$ cat src/rtl/core_pkg.sv
// Shared constants and decode-flag indexing for the RV32I execute-stage ALU.
// Flag index order is also the result-mux priority: lower index wins.
package core_pkg;

    localparam int XLEN    = 32;
    localparam int SHAMT_W = 5;
    localparam logic [XLEN-1:0] RESULT_RST = 32'h0;

    typedef enum logic [5:0] {
        OP_ADDI, OP_SLTI, OP_SLTIU, OP_XORI, OP_ORI, OP_ANDI, OP_SLLI, OP_SRLI, OP_SRAI,
        OP_ADD, OP_SUB, OP_SLL, OP_SLT, OP_SLTU, OP_XOR, OP_SRL, OP_SRA, OP_OR, OP_AND,
        OP_BEQ, OP_BNE, OP_BLT, OP_BGE, OP_BLTU, OP_BGEU,
        OP_LB, OP_LH, OP_LW, OP_LBU, OP_LHU, OP_SB, OP_SH, OP_SW
    } op_e;

    localparam int NUM_OPS = 33;

    function automatic logic [XLEN-1:0] b2w(input logic b);
        return {{(XLEN-1){1'b0}}, b};
    endfunction

endpackage

$ cat src/rtl/core_alu_comb.sv
// Combinational ALU datapath: shared adders, comparators, shifters, logic unit
// and a fixed-priority result select over the one-hot decode flags.
module core_alu_comb
    import core_pkg::*;
(
    input  logic [NUM_OPS-1:0] op,
    input  logic [XLEN-1:0]    rs1,
    input  logic [XLEN-1:0]    rs2,
    input  logic [XLEN-1:0]    imm,
    output logic [XLEN-1:0]    result
);

    logic [XLEN-1:0]              sum_i, sum_r, diff;
    logic [SHAMT_W-1:0]           sh_i, sh_r;
    logic                         lt_s_i, lt_u_i, lt_s_r, lt_u_r, eq_r;
    logic [NUM_OPS-1:0][XLEN-1:0] res;

    assign sum_i  = rs1 + imm;
    assign sum_r  = rs1 + rs2;
    assign diff   = rs1 - rs2;
    assign sh_i   = imm[SHAMT_W-1:0];
    assign sh_r   = rs2[SHAMT_W-1:0];
    assign lt_s_i = $signed(rs1) < $signed(imm);
    assign lt_u_i = rs1 < imm;
    assign lt_s_r = $signed(rs1) < $signed(rs2);
    assign lt_u_r = rs1 < rs2;
    assign eq_r   = rs1 == rs2;

    always_comb begin
        res           = '0;
        res[OP_ADDI]  = sum_i;
        res[OP_SLTI]  = b2w(lt_s_i);
        res[OP_SLTIU] = b2w(lt_u_i);
        res[OP_XORI]  = rs1 ^ imm;
        res[OP_ORI]   = rs1 | imm;
        res[OP_ANDI]  = rs1 & imm;
        res[OP_SLLI]  = rs1 << sh_i;
        res[OP_SRLI]  = rs1 >> sh_i;
        res[OP_SRAI]  = $unsigned($signed(rs1) >>> sh_i);
        res[OP_ADD]   = sum_r;
        res[OP_SUB]   = diff;
        res[OP_SLL]   = rs1 << sh_r;
        res[OP_SLT]   = b2w(lt_s_r);
        res[OP_SLTU]  = b2w(lt_u_r);
        res[OP_XOR]   = rs1 ^ rs2;
        res[OP_SRL]   = rs1 >> sh_r;
        res[OP_SRA]   = $unsigned($signed(rs1) >>> sh_r);
        res[OP_OR]    = rs1 | rs2;
        res[OP_AND]   = rs1 & rs2;
        res[OP_BEQ]   = b2w(eq_r);
        res[OP_BNE]   = b2w(!eq_r);
        res[OP_BLT]   = b2w(lt_s_r);
        res[OP_BGE]   = b2w(!lt_s_r);
        res[OP_BLTU]  = b2w(lt_u_r);
        res[OP_BGEU]  = b2w(!lt_u_r);
        // Loads and stores only need the effective address.
        res[OP_LB]    = sum_i;
        res[OP_LH]    = sum_i;
        res[OP_LW]    = sum_i;
        res[OP_LBU]   = sum_i;
        res[OP_LHU]   = sum_i;
        res[OP_SB]    = sum_i;
        res[OP_SH]    = sum_i;
        res[OP_SW]    = sum_i;
    end

    // Scan from lowest priority up so the lowest set index is the last write.
    always_comb begin
        result = '0;
        for (int k = NUM_OPS - 1; k >= 0; k--) begin
            if (op[k]) result = res[k];
        end
    end

endmodule

$ cat src/rtl/core_alu.sv
// Registered RV32I execute-stage ALU: one result per cycle, 1-cycle latency,
// asynchronous active-low reset of the output register.
module core_alu
    import core_pkg::*;
(
    input  logic        rst_n,
    input  logic        clk,
    input  logic        I_ADDI, I_SLTI, I_SLTIU, I_XORI, I_ORI, I_ANDI, I_SLLI, I_SRLI, I_SRAI,
    input  logic        I_ADD, I_SUB, I_SLL, I_SLT, I_SLTU, I_XOR, I_SRL, I_SRA, I_OR, I_AND,
    input  logic        I_BEQ, I_BNE, I_BLT, I_BGE, I_BLTU, I_BGEU,
    input  logic        I_LB, I_LH, I_LW, I_LBU, I_LHU, I_SB, I_SH, I_SW,
    input  logic [31:0] RS1,
    input  logic [31:0] RS2,
    input  logic [31:0] IMM,
    output logic [31:0] RESULT
);

    logic [NUM_OPS-1:0] op;
    logic [XLEN-1:0]    alu_out;

    // Bit 0 is I_ADDI so the packed order matches op_e.
    assign op = {I_SW, I_SH, I_SB, I_LHU, I_LBU, I_LW, I_LH, I_LB,
                 I_BGEU, I_BLTU, I_BGE, I_BLT, I_BNE, I_BEQ,
                 I_AND, I_OR, I_SRA, I_SRL, I_XOR, I_SLTU, I_SLT, I_SLL, I_SUB, I_ADD,
                 I_SRAI, I_SRLI, I_SLLI, I_ANDI, I_ORI, I_XORI, I_SLTIU, I_SLTI, I_ADDI};

    core_alu_comb u_comb (
        .op     (op),
        .rs1    (RS1),
        .rs2    (RS2),
        .imm    (IMM),
        .result (alu_out)
    );

    always_ff @(posedge clk or negedge rst_n) begin
        if (!rst_n) RESULT <= RESULT_RST;
        else        RESULT <= alu_out;
    end

endmodule

$ cat config.mk
export PLATFORM = ihp-sg13g2
export DESIGN_NAME = core_alu
export DESIGN_NICKNAME = d
export VERILOG_FILES = /design/src/rtl/core_pkg.sv /design/src/rtl/core_alu_comb.sv /design/src/rtl/core_alu.sv
export SDC_FILE = /design/constraint.sdc
export NUM_CORES = 1
export LEC_CHECK = 0
export ABC_AREA = 1
export BUFFER_PORTS_ARGS = -buffer_cell sg13g2_buf_4
export CAP_MARGIN = 20
export CELL_PAD_IN_SITES_DETAIL_PLACEMENT = 0
export CELL_PAD_IN_SITES_GLOBAL_PLACEMENT = 2
export CORE_MARGIN = 35
export CORE_UTILIZATION = 32
export CTS_CLUSTER_DIAMETER = 40
export DETAILED_ROUTE_END_ITERATION = 10
export PLACE_DENSITY = 0.85
export SETUP_SLACK_MARGIN = 0.3
export SYNTH_ARGS = -nofsm -noshare
export SYNTH_HDL_FRONTEND = slang
export SYNTH_SLANG_ARGS = --single-unit
$ cat constraint.sdc
create_clock -name clk -period 3.24 [get_ports clk]
set_input_delay 0.648 -clock clk [delete_from_list [all_inputs] [get_ports clk]]
set_output_delay 0.648 -clock clk [all_outputs]
set_load 0.05 [all_outputs]
==> flow_results.xml, run 1 <==
<?xml version="1.0" encoding="UTF-8"?>
<metrics>
  <group name="logic_synthesis">
    <metric name="synthXorXnorAreaFrac" unit="%">2.38</metric>
    <metric name="yosys.area_share.simple" unit="%">39.9</metric>
    <metric name="synth.yosys.warnings" unit="">1</metric>
    <metric name="synth_cell_types" unit="">36</metric>
    <metric name="synthesis.nets" unit="">3457</metric>
    <metric name="yosysSeqAreaShare" unit="%">5.14</metric>
    <metric name="synthesis.area_per_instance" unit="um^2">9.16</metric>
    <metric name="synth_compound_area_share" unit="%">33.3</metric>
    <metric name="synth_top_cell_by_area" unit="">a21oi_1</metric>
    <metric name="top_area_cells_in_the_synthesized_netlist" unit="">a21oi_1 16%, nand2_1 14%, o21ai_1 13%, nor2_1 7.9%, inv_1 6.4%</metric>
    <metric name="postSynth.topFlopCell" unit="">dfrbpq_1</metric>
    <metric name="yosys_register_bits" unit="">32</metric>
    <metric name="syn-instance-count" unit="">3326</metric>
    <metric name="synth_largest_type_area_fraction" unit="%">16.2</metric>
    <metric name="yosys-mux-area-fraction" unit="%">2.74</metric>
    <metric name="synth_comb_area_leader" unit="">simple AND/OR/NAND/NOR gates</metric>
    <metric name="syn_area" unit="um^2">30500</metric>
  </group>
  <group name="grt">
    <metric name="track_usage" unit="%">11.8</metric>
    <metric name="antenna_found_initial" unit="">0</metric>
    <metric name="grt_first_pass_wirelength" unit="um">191000</metric>
    <metric name="grt_overflow_total" unit="">0</metric>
    <metric name="first_global_vias" unit="">25616</metric>
    <metric name="grt_max_degree" unit="">9</metric>
  </group>
  <group name="route">
    <metric name="antenna_left" unit="">0</metric>
    <metric name="via_per_inst" unit="">6.35</metric>
    <metric name="detailroute.via_count" unit="">27345</metric>
    <metric name="drt_pass_1_iters" unit="">5</metric>
    <metric name="drcViolationCount" unit="">0</metric>
    <metric name="detail_route.wl_per_cell" unit="um">31.7</metric>
    <metric name="drt_first_iter_violations" unit="">2226</metric>
    <metric name="routed_wl" unit="um">137000</metric>
  </group>
  <group name="critical_path">
    <metric name="critPathCaptureType" unit="">flip-flop</metric>
    <metric name="startpoint_type" unit="">primary input</metric>
    <metric name="cp_slowest_stage_delay" unit="ns">0.19</metric>
    <metric name="path_buf_inv" unit="">21</metric>
    <metric name="crit_path_max_fanout" unit="">3</metric>
    <metric name="worst-endpoint-required" unit="ns">3.27</metric>
    <metric name="cp_data_arrival_time" unit="ns">4.00</metric>
    <metric name="worst_path_dominant_cell_family" unit="">buffers and inverters</metric>
    <metric name="most_used_cell_along_the_critical_path" unit="">buf_1</metric>
    <metric name="critical_path_start_end_classification" unit="">in -&gt; reg</metric>
    <metric name="slowest_stage" unit="">nand3b_1</metric>
  </group>
  <group name="place">
    <metric name="buffer_ports.inserted" unit="">162</metric>
    <metric name="hpwlAfterDp" unit="um">117000</metric>
    <metric name="placer_congestion_estimate" unit="">0.592</metric>
  </group>
  <group name="pwr">
    <metric name="leakagePower" unit="nW">3470</metric>
    <metric name="ir_worst_vdd" unit="V">0.00467</metric>
    <metric name="power_density" unit="nW/um^2">96.1</metric>
  </group>
  <group name="cells_and_area">
    <metric name="largest_register_ffs" unit="">32</metric>
    <metric name="fillers" unit="">6506</metric>
    <metric name="post-route-util" unit="%">42.3</metric>
    <metric name="layout.cells.most_common" unit="">buf_1</metric>
    <metric name="insertedDiodeCount" unit="">0</metric>
    <metric name="most-common-layout-cells" unit="">948 x buf_1, 515 x a21oi_1, 490 x nand2_1</metric>
    <metric name="area_growth" unit="%">29.3</metric>
    <metric name="biggestRegsByFlops" unit="">RESULT (32)</metric>
    <metric name="finish.net_count" unit="">4436</metric>
    <metric name="largest-register" unit="">RESULT</metric>
    <metric name="fraction_of_layout_instances_using_a_drive_strength_above_1" unit="%">14.0</metric>
  </group>
  <group name="timing">
    <metric name="worst_max_slew_pin_slew" unit="ns">0.534</metric>
    <metric name="final_hold_violation_count" unit="">0</metric>
    <metric name="timing.slew.headroom" unit="%">78.7</metric>
    <metric name="maxSlewViolCount" unit="">0</metric>
    <metric name="max_freq" unit="MHz">252</metric>
    <metric name="timing.final.setup_violations" unit="">29</metric>
    <metric name="timing.final.ws_setup" unit="ns">-0.727</metric>
    <metric name="hold_slack" unit="ns">0.684</metric>
    <metric name="pins_over_their_fanout_limit" unit="">0</metric>
    <metric name="final_period_minus_worst_setup_slack" unit="ns">3.97</metric>
    <metric name="period_share" unit="%">122</metric>
    <metric name="unrepaired_setup_endpoints_after_global_routing" unit="">yes</metric>
  </group>
  <group name="run">
    <metric name="maxCapViolCount" unit="">0</metric>
  </group>
  <group name="status">
    <metric name="failing_checks" unit="">setup timing</metric>
    <metric name="status" unit="">finished, violations left</metric>
  </group>
  <group name="floorplan">
    <metric name="initial_utilization" unit="%">32.7</metric>
    <metric name="num_io_pins" unit="">163</metric>
    <metric name="well_tap_cell_count" unit="">0</metric>
    <metric name="placeableCoreArea" unit="um^2">93200</metric>
    <metric name="chipHeight" unit="um">379</metric>
    <metric name="std_cell_rows" unit="">80</metric>
    <metric name="die_area" unit="um^2">143000</metric>
    <metric name="die_width" unit="um">379</metric>
  </group>
  <group name="clocking">
    <metric name="clk_path_buf_depth" unit="">2</metric>
    <metric name="worst_setup_hold_path_clk_slew" unit="ns">0.02</metric>
    <metric name="clock_tree.htree_level_count" unit="">3</metric>
    <metric name="cts_buffers" unit="">9</metric>
    <metric name="tritoncts_num_sinks" unit="">32</metric>
    <metric name="tritoncts" unit="">built</metric>
    <metric name="clockRootBuffer" unit="">buf_16</metric>
  </group>
  <group name="worst_hold_path">
    <metric name="min_path_type" unit="">in -&gt; async</metric>
  </group>
</metrics>
==> through the flow <==
step / std cells / setup slack, ns / power [mW] / TNS, ns / instance area (um^2)
6_report: 4303 / -0.727 / 3.79 / -12.88 / 39400
3_5_place_dp: 4055 / -0.732 / 2.90 / -12.58 / 36400
5_1_grt: 4303 / -0.874 / 4.01 / -18.90 / 39400
4_1_cts: 4282 / -0.399 / 3.64 / -8.51 / 38900
3_3_place_gp: 4055 / -0.737 / 2.91 / -12.02 / 36400
2_1_floorplan: 3326 / -0.0529 / 1.97 / -0.0529 / 30600
==> cells by family (layout without fill, tap and decap cells) <==
family | after synthesis | count (layout)
xor gates and xnor gates | 50 | 50
muxes | 46 | 46
and+or+nand+nor | 1472 | 1472
buffers and inverters | 645 | 1622
AOI/OAI and AO/OA | 1081 | 1081
DFF | 32 | 32
==> path summary, 6_finish.rpt <==
check | start | cells after the start | end
setup / recovery | RS1[0] | 41 | RESULT[6]$_DFF_PN0_
hold / removal | rst_n | 1 | RESULT[20]$_DFF_PN0_
max in group asynchronous | rst_n | 3 | RESULT[3]$_DFF_PN0_
min in group clk | I_SLTI | 4 | RESULT[0]$_DFF_PN0_
==> final cells by class <==
class | instances | area [um^2] | share of cell area, %
timing repair buffer | 1233 | 10800 | 27.5
clock buffer | 9 | 408 | 1.04
multi-input combinational | 2649 | 24400 | 62.1
sequential | 32 | 1570 | 3.98
inverter | 380 | 2140 | 5.44
==> power by group <==
group	switching, mW	internal [mW]
sequential	0.0116	0.598
combinational	1.63	0.987
clock	0.159	0.403
==> metal layers <==
layer   wire length (um)  vias up  track usage (%)
Metal5              1080        -            0.180
Metal4             13400       75            0.858
Metal3             65000     1577             20.6
Metal2             57000    12792             26.0
Metal1                 -    12901                -
==> synthesized netlist by cell type, types with 4 or more instances <==
library cell,number
nand3_1,178
inv_1,358
dlygate4sd2_1,4
buf_4,14
nand2_1,582
nand2b_2,11
inv_4,8
nand2b_1,93
o21ai_1,434
inv_2,14
nor3_1,43
buf_8,28
xnor2_1,44
nor4_1,5
and2_1,24
dfrbpq_1,32
mux2_1,45
nor2_1,330
nor2_2,23
nand3b_1,26
and3_1,6
nand2_2,110
buf_1,201
buf_16,10
nand4_1,15
a221oi_1,23
a21o_1,37
xor2_1,6
buf_2,8
nor2b_1,23
a21oi_1,545
a22oi_1,40
==> timing repair <==
action                     in CTS  in global routing
hold buffers                    0                  0
gates resized for setup       109                 93
setup endpoints to repair      32                 32
setup buffers                 218                 21
pin swaps                      67                 52
No activity file was read; power rests on OpenSTA's default activity.
==> inputs of run 2 (changes only) <==
--- a/config.mk
+++ b/config.mk
@@ -10,7 +10,7 @@
 export CAP_MARGIN = 20
 export CELL_PAD_IN_SITES_DETAIL_PLACEMENT = 0
 export CELL_PAD_IN_SITES_GLOBAL_PLACEMENT = 2
-export CORE_MARGIN = 35
+export CORE_MARGIN = 24
 export CORE_UTILIZATION = 32
 export CTS_CLUSTER_DIAMETER = 40
 export DETAILED_ROUTE_END_ITERATION = 10
==> run 2 against run 1 <==
The run still ends with setup timing unresolved. Power down 0.88%. First-iteration DRC count up 2.2%. Fmax down 1.1%. Design area down 0.62%. Largest cell class unchanged. Die area down 11%. Sequential power about the same. Sequential share of layout area about the same. Worst hold slack better by 0.011 ns. Clock-buffer cell count unchanged. Critical path depth up 8.
==> flow_results.xml, run 2 (synthesis results as in run 1) <==
<?xml version="1.0" encoding="UTF-8"?>
<metrics>
  <group name="status">
    <metric name="status" unit="">finished, violations left</metric>
    <metric name="failing_checks" unit="">setup timing</metric>
  </group>
  <group name="timing">
    <metric name="worst_max_slew_pin_slew" unit="ns">0.392</metric>
    <metric name="pins_over_their_fanout_limit" unit="">0</metric>
    <metric name="setup_tns" unit="ns">-9.48</metric>
    <metric name="final_hold_violation_count" unit="">0</metric>
    <metric name="max_freq" unit="MHz">249</metric>
    <metric name="period_share" unit="%">124</metric>
    <metric name="maxSlewViolCount" unit="">0</metric>
    <metric name="timing.final.setup_violations" unit="">22</metric>
    <metric name="final_period_minus_worst_setup_slack" unit="ns">4.01</metric>
    <metric name="timing.slew.headroom" unit="%">84.4</metric>
    <metric name="unrepaired_setup_endpoints_after_global_routing" unit="">yes</metric>
    <metric name="timing.final.ws_setup" unit="ns">-0.771</metric>
    <metric name="hold_slack" unit="ns">0.694</metric>
  </group>
  <group name="floorplan">
    <metric name="std_cell_rows" unit="">80</metric>
    <metric name="die_width" unit="um">357</metric>
    <metric name="placeableCoreArea" unit="um^2">93200</metric>
    <metric name="num_io_pins" unit="">163</metric>
    <metric name="die_area" unit="um^2">127000</metric>
    <metric name="initial_utilization" unit="%">32.7</metric>
    <metric name="chipHeight" unit="um">357</metric>
    <metric name="well_tap_cell_count" unit="">0</metric>
  </group>
  <group name="place">
    <metric name="dp.cells" unit="">4071</metric>
    <metric name="hpwlAfterDp" unit="um">116000</metric>
    <metric name="buffer_ports.inserted" unit="">162</metric>
    <metric name="instance_area_at_placement" unit="um^2">36400</metric>
    <metric name="placer_congestion_estimate" unit="">0.596</metric>
    <metric name="dp_slack" unit="ns">-0.769</metric>
  </group>
  <group name="worst_hold_path">
    <metric name="min_path_type" unit="">in -&gt; async</metric>
  </group>
  <group name="grt">
    <metric name="grt_overflow_total" unit="">0</metric>
    <metric name="first_global_vias" unit="">25004</metric>
    <metric name="antenna_found_initial" unit="">0</metric>
    <metric name="grt_first_pass_wirelength" unit="um">188000</metric>
    <metric name="track_usage" unit="%">13.2</metric>
    <metric name="grt_max_degree" unit="">9</metric>
  </group>
  <group name="cells_and_area">
    <metric name="biggestRegsByFlops" unit="">RESULT (32)</metric>
    <metric name="largest-register" unit="">RESULT</metric>
    <metric name="largest_register_ffs" unit="">32</metric>
    <metric name="post-route-cell-area" unit="um^2">39200</metric>
    <metric name="fraction_of_layout_instances_using_a_drive_strength_above_1" unit="%">14.2</metric>
    <metric name="area_growth" unit="%">28.5</metric>
    <metric name="fillers" unit="">6540</metric>
    <metric name="finish.net_count" unit="">4369</metric>
    <metric name="layout.cells.most_common" unit="">buf_1</metric>
    <metric name="final_cells" unit="">4237</metric>
    <metric name="most-common-layout-cells" unit="">885 x buf_1, 510 x nand2_1, 504 x a21oi_1</metric>
    <metric name="post-route-util" unit="%">42.0</metric>
  </group>
  <group name="route">
    <metric name="drt_first_iter_violations" unit="">2276</metric>
    <metric name="drcViolationCount" unit="">0</metric>
    <metric name="routed_wl" unit="um">134000</metric>
    <metric name="drt_pass_1_iters" unit="">5</metric>
    <metric name="via_per_inst" unit="">6.27</metric>
    <metric name="detail_route.wl_per_cell" unit="um">31.7</metric>
    <metric name="detailroute.via_count" unit="">26578</metric>
    <metric name="antenna_left" unit="">0</metric>
  </group>
  <group name="critical_path">
    <metric name="path_buf_inv" unit="">22</metric>
    <metric name="worst-endpoint-required" unit="ns">3.29</metric>
    <metric name="critical_path_start_end_classification" unit="">in -&gt; reg</metric>
    <metric name="most_used_cell_along_the_critical_path" unit="">nand2_2</metric>
    <metric name="startpoint_type" unit="">primary input</metric>
    <metric name="cp_data_arrival_time" unit="ns">4.07</metric>
    <metric name="crit_path_max_fanout" unit="">2</metric>
    <metric name="worst_path_dominant_cell_family" unit="">buffers and inverters</metric>
    <metric name="cp_slowest_stage_delay" unit="ns">0.11</metric>
    <metric name="slowest_stage" unit="">buf_2</metric>
    <metric name="critPathCaptureType" unit="">flip-flop</metric>
  </group>
  <group name="clocking">
    <metric name="cts_buffers" unit="">9</metric>
    <metric name="clock_tree.htree_level_count" unit="">3</metric>
    <metric name="tritoncts_num_sinks" unit="">32</metric>
    <metric name="tritoncts" unit="">built</metric>
    <metric name="clk_path_buf_depth" unit="">2</metric>
    <metric name="clockRootBuffer" unit="">buf_16</metric>
    <metric name="worst_setup_hold_path_clk_slew" unit="ns">0.02</metric>
  </group>
  <group name="pwr">
    <metric name="ir_worst_vdd" unit="V">0.00412</metric>
    <metric name="pwr-share-clk" unit="%">15.2</metric>
    <metric name="power.share.sequential" unit="%">16.3</metric>
    <metric name="power_density" unit="nW/um^2">95.9</metric>
    <metric name="leakagePower" unit="nW">3480</metric>
    <metric name="p_sw" unit="mW">1.78</metric>
    <metric name="internal_power" unit="mW">1.97</metric>
    <metric name="switching_fraction" unit="%">47.4</metric>
    <metric name="combPwrFrac" unit="%">68.5</metric>
    <metric name="power.total" unit="mW">3.75</metric>
  </group>
  <group name="run">
    <metric name="maxCapViolCount" unit="">0</metric>
  </group>
</metrics>
[run 2: cell type report]
class | count | area (um^2) | share of cell area (%)
clock buffer | 9 | 408 | 1.04
timing repair buffer | 1166 | 10600 | 27.0
multi-input combinational | 2649 | 24500 | 62.5
sequential | 32 | 1570 | 4.00
antenna | 1 | 5.44 | 0.0139
inverter | 380 | 2160 | 5.50
[run 2: per-layer routing]
layer	up-vias	global-route usage (%)	share of wire, %	wire length [um]
Metal4	50	0.915	9.3	12500
Metal2	12380	28.8	42	55900
Metal1	12777	-	-	-
Metal3	1371	23.4	49	65300
Metal5	-	0.0429	0.36	478
[run 2: what timing repair did]
item                       CTS  global route
hold buffers                 0             0
pin swaps                   53            76
setup buffers              124            32
resized for setup          136           103
setup endpoints to repair   32            32
[run 2: power by group through the flow]
stage,logic (mW),registers (mW),clock network [mW]
6_report,2.57,0.610,0.571
5_1_grt,2.77,0.614,0.585
4_1_cts,2.43,0.611,0.565
3_5_place_dp,2.28,0.614,0
3_3_place_gp,2.28,0.614,0
2_1_floorplan,1.27,0.696,0
[run 2: final timing paths]
| check | startpoint | end | slack [ns] | cells past startpoint |
|---|---|---|---|---|
| worst max-delay path | IMM[0] | RESULT[25]$_DFF_PN0_ | -0.77 | 49 |
| max in group asynchronous | rst_n | RESULT[4]$_DFF_PN0_ | 2.00 | 3 |
| worst min-delay path | rst_n | RESULT[23]$_DFF_PN0_ | 0.69 | 1 |
| min in group clk | I_SLTI | RESULT[0]$_DFF_PN0_ | 0.72 | 4 |
==> inputs of run 3 (changes only) <==
--- a/config.mk
+++ b/config.mk
@@ -5,16 +5,16 @@
 export SDC_FILE = /design/constraint.sdc
 export NUM_CORES = 1
 export LEC_CHECK = 0
-export ABC_AREA = 1
+export ABC_AREA = 0
 export BUFFER_PORTS_ARGS = -buffer_cell sg13g2_buf_4
 export CAP_MARGIN = 20
 export CELL_PAD_IN_SITES_DETAIL_PLACEMENT = 0
 export CELL_PAD_IN_SITES_GLOBAL_PLACEMENT = 2
 export CORE_MARGIN = 24
-export CORE_UTILIZATION = 32
+export CORE_UTILIZATION = 34
 export CTS_CLUSTER_DIAMETER = 40
 export DETAILED_ROUTE_END_ITERATION = 10
-export PLACE_DENSITY = 0.85
+export PLACE_DENSITY = 0.84
 export SETUP_SLACK_MARGIN = 0.3
 export SYNTH_ARGS = -nofsm -noshare
 export SYNTH_HDL_FRONTEND = slang
==> run 3 against run 2 <==
The run now ends clean. Synthesized area up 12%. Worst hold slack better by 0.011 ns. Routed wire length up 8.7%. Non-clock buffer count down 531. Critical path type unchanged. Highest routed layer unchanged.
==> flow_results.xml, run 3 <==
<?xml version="1.0" encoding="UTF-8"?>
<metrics>
  <group name="status">
    <metric name="status" unit="">finished clean</metric>
  </group>
  <group name="clocking">
    <metric name="clk_path_buf_depth" unit="">2</metric>
    <metric name="tritoncts_num_sinks" unit="">32</metric>
    <metric name="tritoncts" unit="">built</metric>
    <metric name="worst_setup_hold_path_clk_slew" unit="ns">0.02</metric>
    <metric name="cts_hold_buffers" unit="">0</metric>
    <metric name="cts_buffers" unit="">9</metric>
    <metric name="clock_tree.htree_level_count" unit="">3</metric>
    <metric name="clockRootBuffer" unit="">buf_16</metric>
  </group>
  <group name="cells_and_area">
    <metric name="largest_register_ffs" unit="">32</metric>
    <metric name="finish.net_count" unit="">3595</metric>
    <metric name="post-route-util" unit="%">37.3</metric>
    <metric name="fraction_of_layout_instances_using_a_drive_strength_above_1" unit="%">7.31</metric>
    <metric name="biggestRegsByFlops" unit="">RESULT (32)</metric>
    <metric name="area_growth" unit="%">8.43</metric>
    <metric name="layout.cells.most_common" unit="">buf_1</metric>
    <metric name="most-common-layout-cells" unit="">424 x buf_1, 412 x nor2_1, 385 x o21ai_1</metric>
    <metric name="fillers" unit="">6909</metric>
    <metric name="largest-register" unit="">RESULT</metric>
    <metric name="insertedDiodeCount" unit="">0</metric>
  </group>
  <group name="logic_synthesis">
    <metric name="synthesis.area_per_instance" unit="um^2">10.5</metric>
    <metric name="synth.yosys.warnings" unit="">1</metric>
    <metric name="synth_largest_type_area_fraction" unit="%">10.2</metric>
    <metric name="syn-instance-count" unit="">3243</metric>
    <metric name="synthTopCellsByCount" unit="">412 x nor2_1, 385 x o21ai_1, 320 x nand2_1</metric>
    <metric name="top_area_cells_in_the_synthesized_netlist" unit="">o21ai_1 10%, mux2_1 9.1%, nor2_1 8.8%, a21oi_1 8.4%, nand2_1 6.8%</metric>
    <metric name="postSynth.topFlopCell" unit="">dfrbpq_1</metric>
    <metric name="synth_top_cell_by_area" unit="">o21ai_1</metric>
    <metric name="synth_cell_types" unit="">39</metric>
    <metric name="syn_area" unit="um^2">34100</metric>
    <metric name="synthMostInstantiatedCell" unit="">nor2_1</metric>
    <metric name="yosysSeqAreaShare" unit="%">4.60</metric>
    <metric name="synthesis.nets" unit="">3374</metric>
    <metric name="yosys_register_bits" unit="">32</metric>
  </group>
  <group name="timing">
    <metric name="unrepaired_setup_endpoints_after_global_routing" unit="">yes</metric>
    <metric name="period_share" unit="%">90.9</metric>
    <metric name="hold_slack" unit="ns">0.705</metric>
    <metric name="final_hold_violation_count" unit="">0</metric>
    <metric name="final_period_minus_worst_setup_slack" unit="ns">2.95</metric>
    <metric name="pins_over_their_fanout_limit" unit="">0</metric>
    <metric name="max_freq" unit="MHz">339</metric>
    <metric name="setup_tns" unit="ns">0</metric>
    <metric name="worst_max_slew_pin_slew" unit="ns">0.539</metric>
    <metric name="timing.slew.headroom" unit="%">78.5</metric>
    <metric name="timing.final.setup_violations" unit="">0</metric>
    <metric name="maxSlewViolCount" unit="">0</metric>
  </group>
  <group name="floorplan">
    <metric name="std_cell_rows" unit="">83</metric>
    <metric name="die_width" unit="um">365</metric>
    <metric name="placeableCoreArea" unit="um^2">99200</metric>
    <metric name="well_tap_cell_count" unit="">0</metric>
    <metric name="die_area" unit="um^2">133000</metric>
    <metric name="num_io_pins" unit="">163</metric>
    <metric name="initial_utilization" unit="%">34.4</metric>
    <metric name="chipHeight" unit="um">365</metric>
  </group>
  <group name="pwr">
    <metric name="ir_worst_vdd" unit="V">0.00259</metric>
    <metric name="leakagePower" unit="nW">3980</metric>
    <metric name="power_density" unit="nW/um^2">102</metric>
  </group>
  <group name="worst_hold_path">
    <metric name="min_path_type" unit="">in -&gt; async</metric>
  </group>
  <group name="route">
    <metric name="detail_route.wl_per_cell" unit="um">42.1</metric>
    <metric name="drcViolationCount" unit="">0</metric>
    <metric name="antenna_left" unit="">0</metric>
    <metric name="routed_wl" unit="um">146000</metric>
    <metric name="metal3WireLength" unit="um">67700</metric>
    <metric name="drt_pass_1_iters" unit="">5</metric>
    <metric name="metal2Wirelength" unit="um">61200</metric>
    <metric name="wl_metal4" unit="um">15700</metric>
    <metric name="detailroute.via_count" unit="">26456</metric>
    <metric name="drt_first_iter_violations" unit="">2720</metric>
    <metric name="via_per_inst" unit="">7.64</metric>
    <metric name="top_layer" unit="">Metal5</metric>
  </group>
  <group name="grt">
    <metric name="grt_overflow_total" unit="">0</metric>
    <metric name="antenna_found_initial" unit="">0</metric>
    <metric name="grt_first_pass_wirelength" unit="um">202000</metric>
    <metric name="track_usage" unit="%">13.8</metric>
    <metric name="first_global_vias" unit="">24472</metric>
    <metric name="grt_max_degree" unit="">9</metric>
  </group>
  <group name="critical_path">
    <metric name="slowest_stage" unit="">nor4_2</metric>
    <metric name="cp_slowest_stage_delay" unit="ns">0.28</metric>
    <metric name="critical_path_start_end_classification" unit="">in -&gt; reg</metric>
    <metric name="cp_data_arrival_time" unit="ns">3.00</metric>
    <metric name="crit_path_cell_trace" unit="">buf_16, and2_2, or2_1, a221oi_1, o21ai_1, nor4_2, a22oi_1, buf_1, or4_1, a221oi_1, a21oi_2, or3_1, a21o_1, a221oi_1, nand3b_1</metric>
    <metric name="critical_path.startpoint" unit="">RS1[8]</metric>
    <metric name="most_used_cell_along_the_critical_path" unit="">a221oi_1</metric>
    <metric name="worst-endpoint-required" unit="ns">3.29</metric>
    <metric name="crit_path_max_fanout" unit="">5</metric>
    <metric name="startpoint_type" unit="">primary input</metric>
    <metric name="critPathCaptureType" unit="">flip-flop</metric>
  </group>
  <group name="place">
    <metric name="hpwlAfterDp" unit="um">127000</metric>
    <metric name="placer_congestion_estimate" unit="">0.617</metric>
    <metric name="buffer_ports.inserted" unit="">162</metric>
  </group>
  <group name="run">
    <metric name="maxCapViolCount" unit="">0</metric>
  </group>
</metrics>
## run 3: changes by cell type in the layout (fill, tap and decap cells not counted), moves of 59 or more
cell | before | now
inv_1 | 348 | 107
and2_1 | 22 | 81
a21oi_1 | 504 | 314
mux2_1 | 45 | 171
a221oi_1 | 23 | 131
buf_1 | 885 | 424
nand2_2 | 182 | 3
nor2_1 | 322 | 412
nand2_1 | 510 | 320
## run 3: area by class of cell
cell class              count  area (um^2)  share of cell area, %
repair buffers            635         5990                   16.2
inverters                 112          619                   1.67
clock buffers               9          408                   1.10
flip-flops and latches     32         1570                   4.24
multi-input cells        2674        28400                   76.8
## run 3: per-stage QoR
step	power [mW]	instances	setup WS (ns)	cell area (um^2)
finish	3.77	3462	0.294	37000
global route	3.95	3462	0.248	37000
CTS	3.67	3438	0.339	36600
detailed placement	3.09	3429	0.143	36200
global placement	3.10	3429	0.158	36200
floorplan	2.24	3243	0.581	34100
## run 3: worst max-delay path: cells and delay by family
kind | cells | cell delay [ns]
compound gates | 7 | 1.27
simple gates | 6 | 0.90
buf+inv | 2 | 0.17
## run 3: kinds of logic (layout without fill, tap and decap cells)
logic type	count (synthesis)	count (layout)	share of synthesized area [%]
compound gates	969	969	29.1
buf+inv	537	756	12.3
xor+xnor	132	132	5.62
flops	32	32	4.60
simple gates	1346	1346	33.0
mux	227	227	15.4
## run 3: layer usage
layer | GRT usage, % | vias up
Metal2 | 32.0 | 12709
Metal3 | 23.0 | 1806
Metal4 | 0.966 | 78
Metal5 | 0.218 | -
Metal1 | - | 11863
## run 3: worst paths after layout
path                       depth (start not counted)                    to  slack (ns)
setup / recovery                                  15  RESULT[31]$_DFF_PN0_        0.29
hold / removal                                     1  RESULT[18]$_DFF_PN0_        0.71
max in group asynchronous                          3  RESULT[13]$_DFF_PN0_        1.83
min in group clk                                   3  RESULT[19]$_DFF_PN0_        0.75
## run 3: timing repair
item	in CTS	in global routing
setup buffers	0	24
resized for setup	0	21
hold endpoints to repair	0	0
endpoints found under the setup margin	0	16
## run 3: power breakdown
| part | switching, mW | internal (mW) | total, mW |
|---|---|---|---|
| registers | 0.0361 | 0.608 | 0.644 |
| clock network | 0.177 | 0.403 | 0.583 |
| logic | 1.62 | 0.923 | 2.55 |
| total | 1.84 | 1.93 | 3.77 |
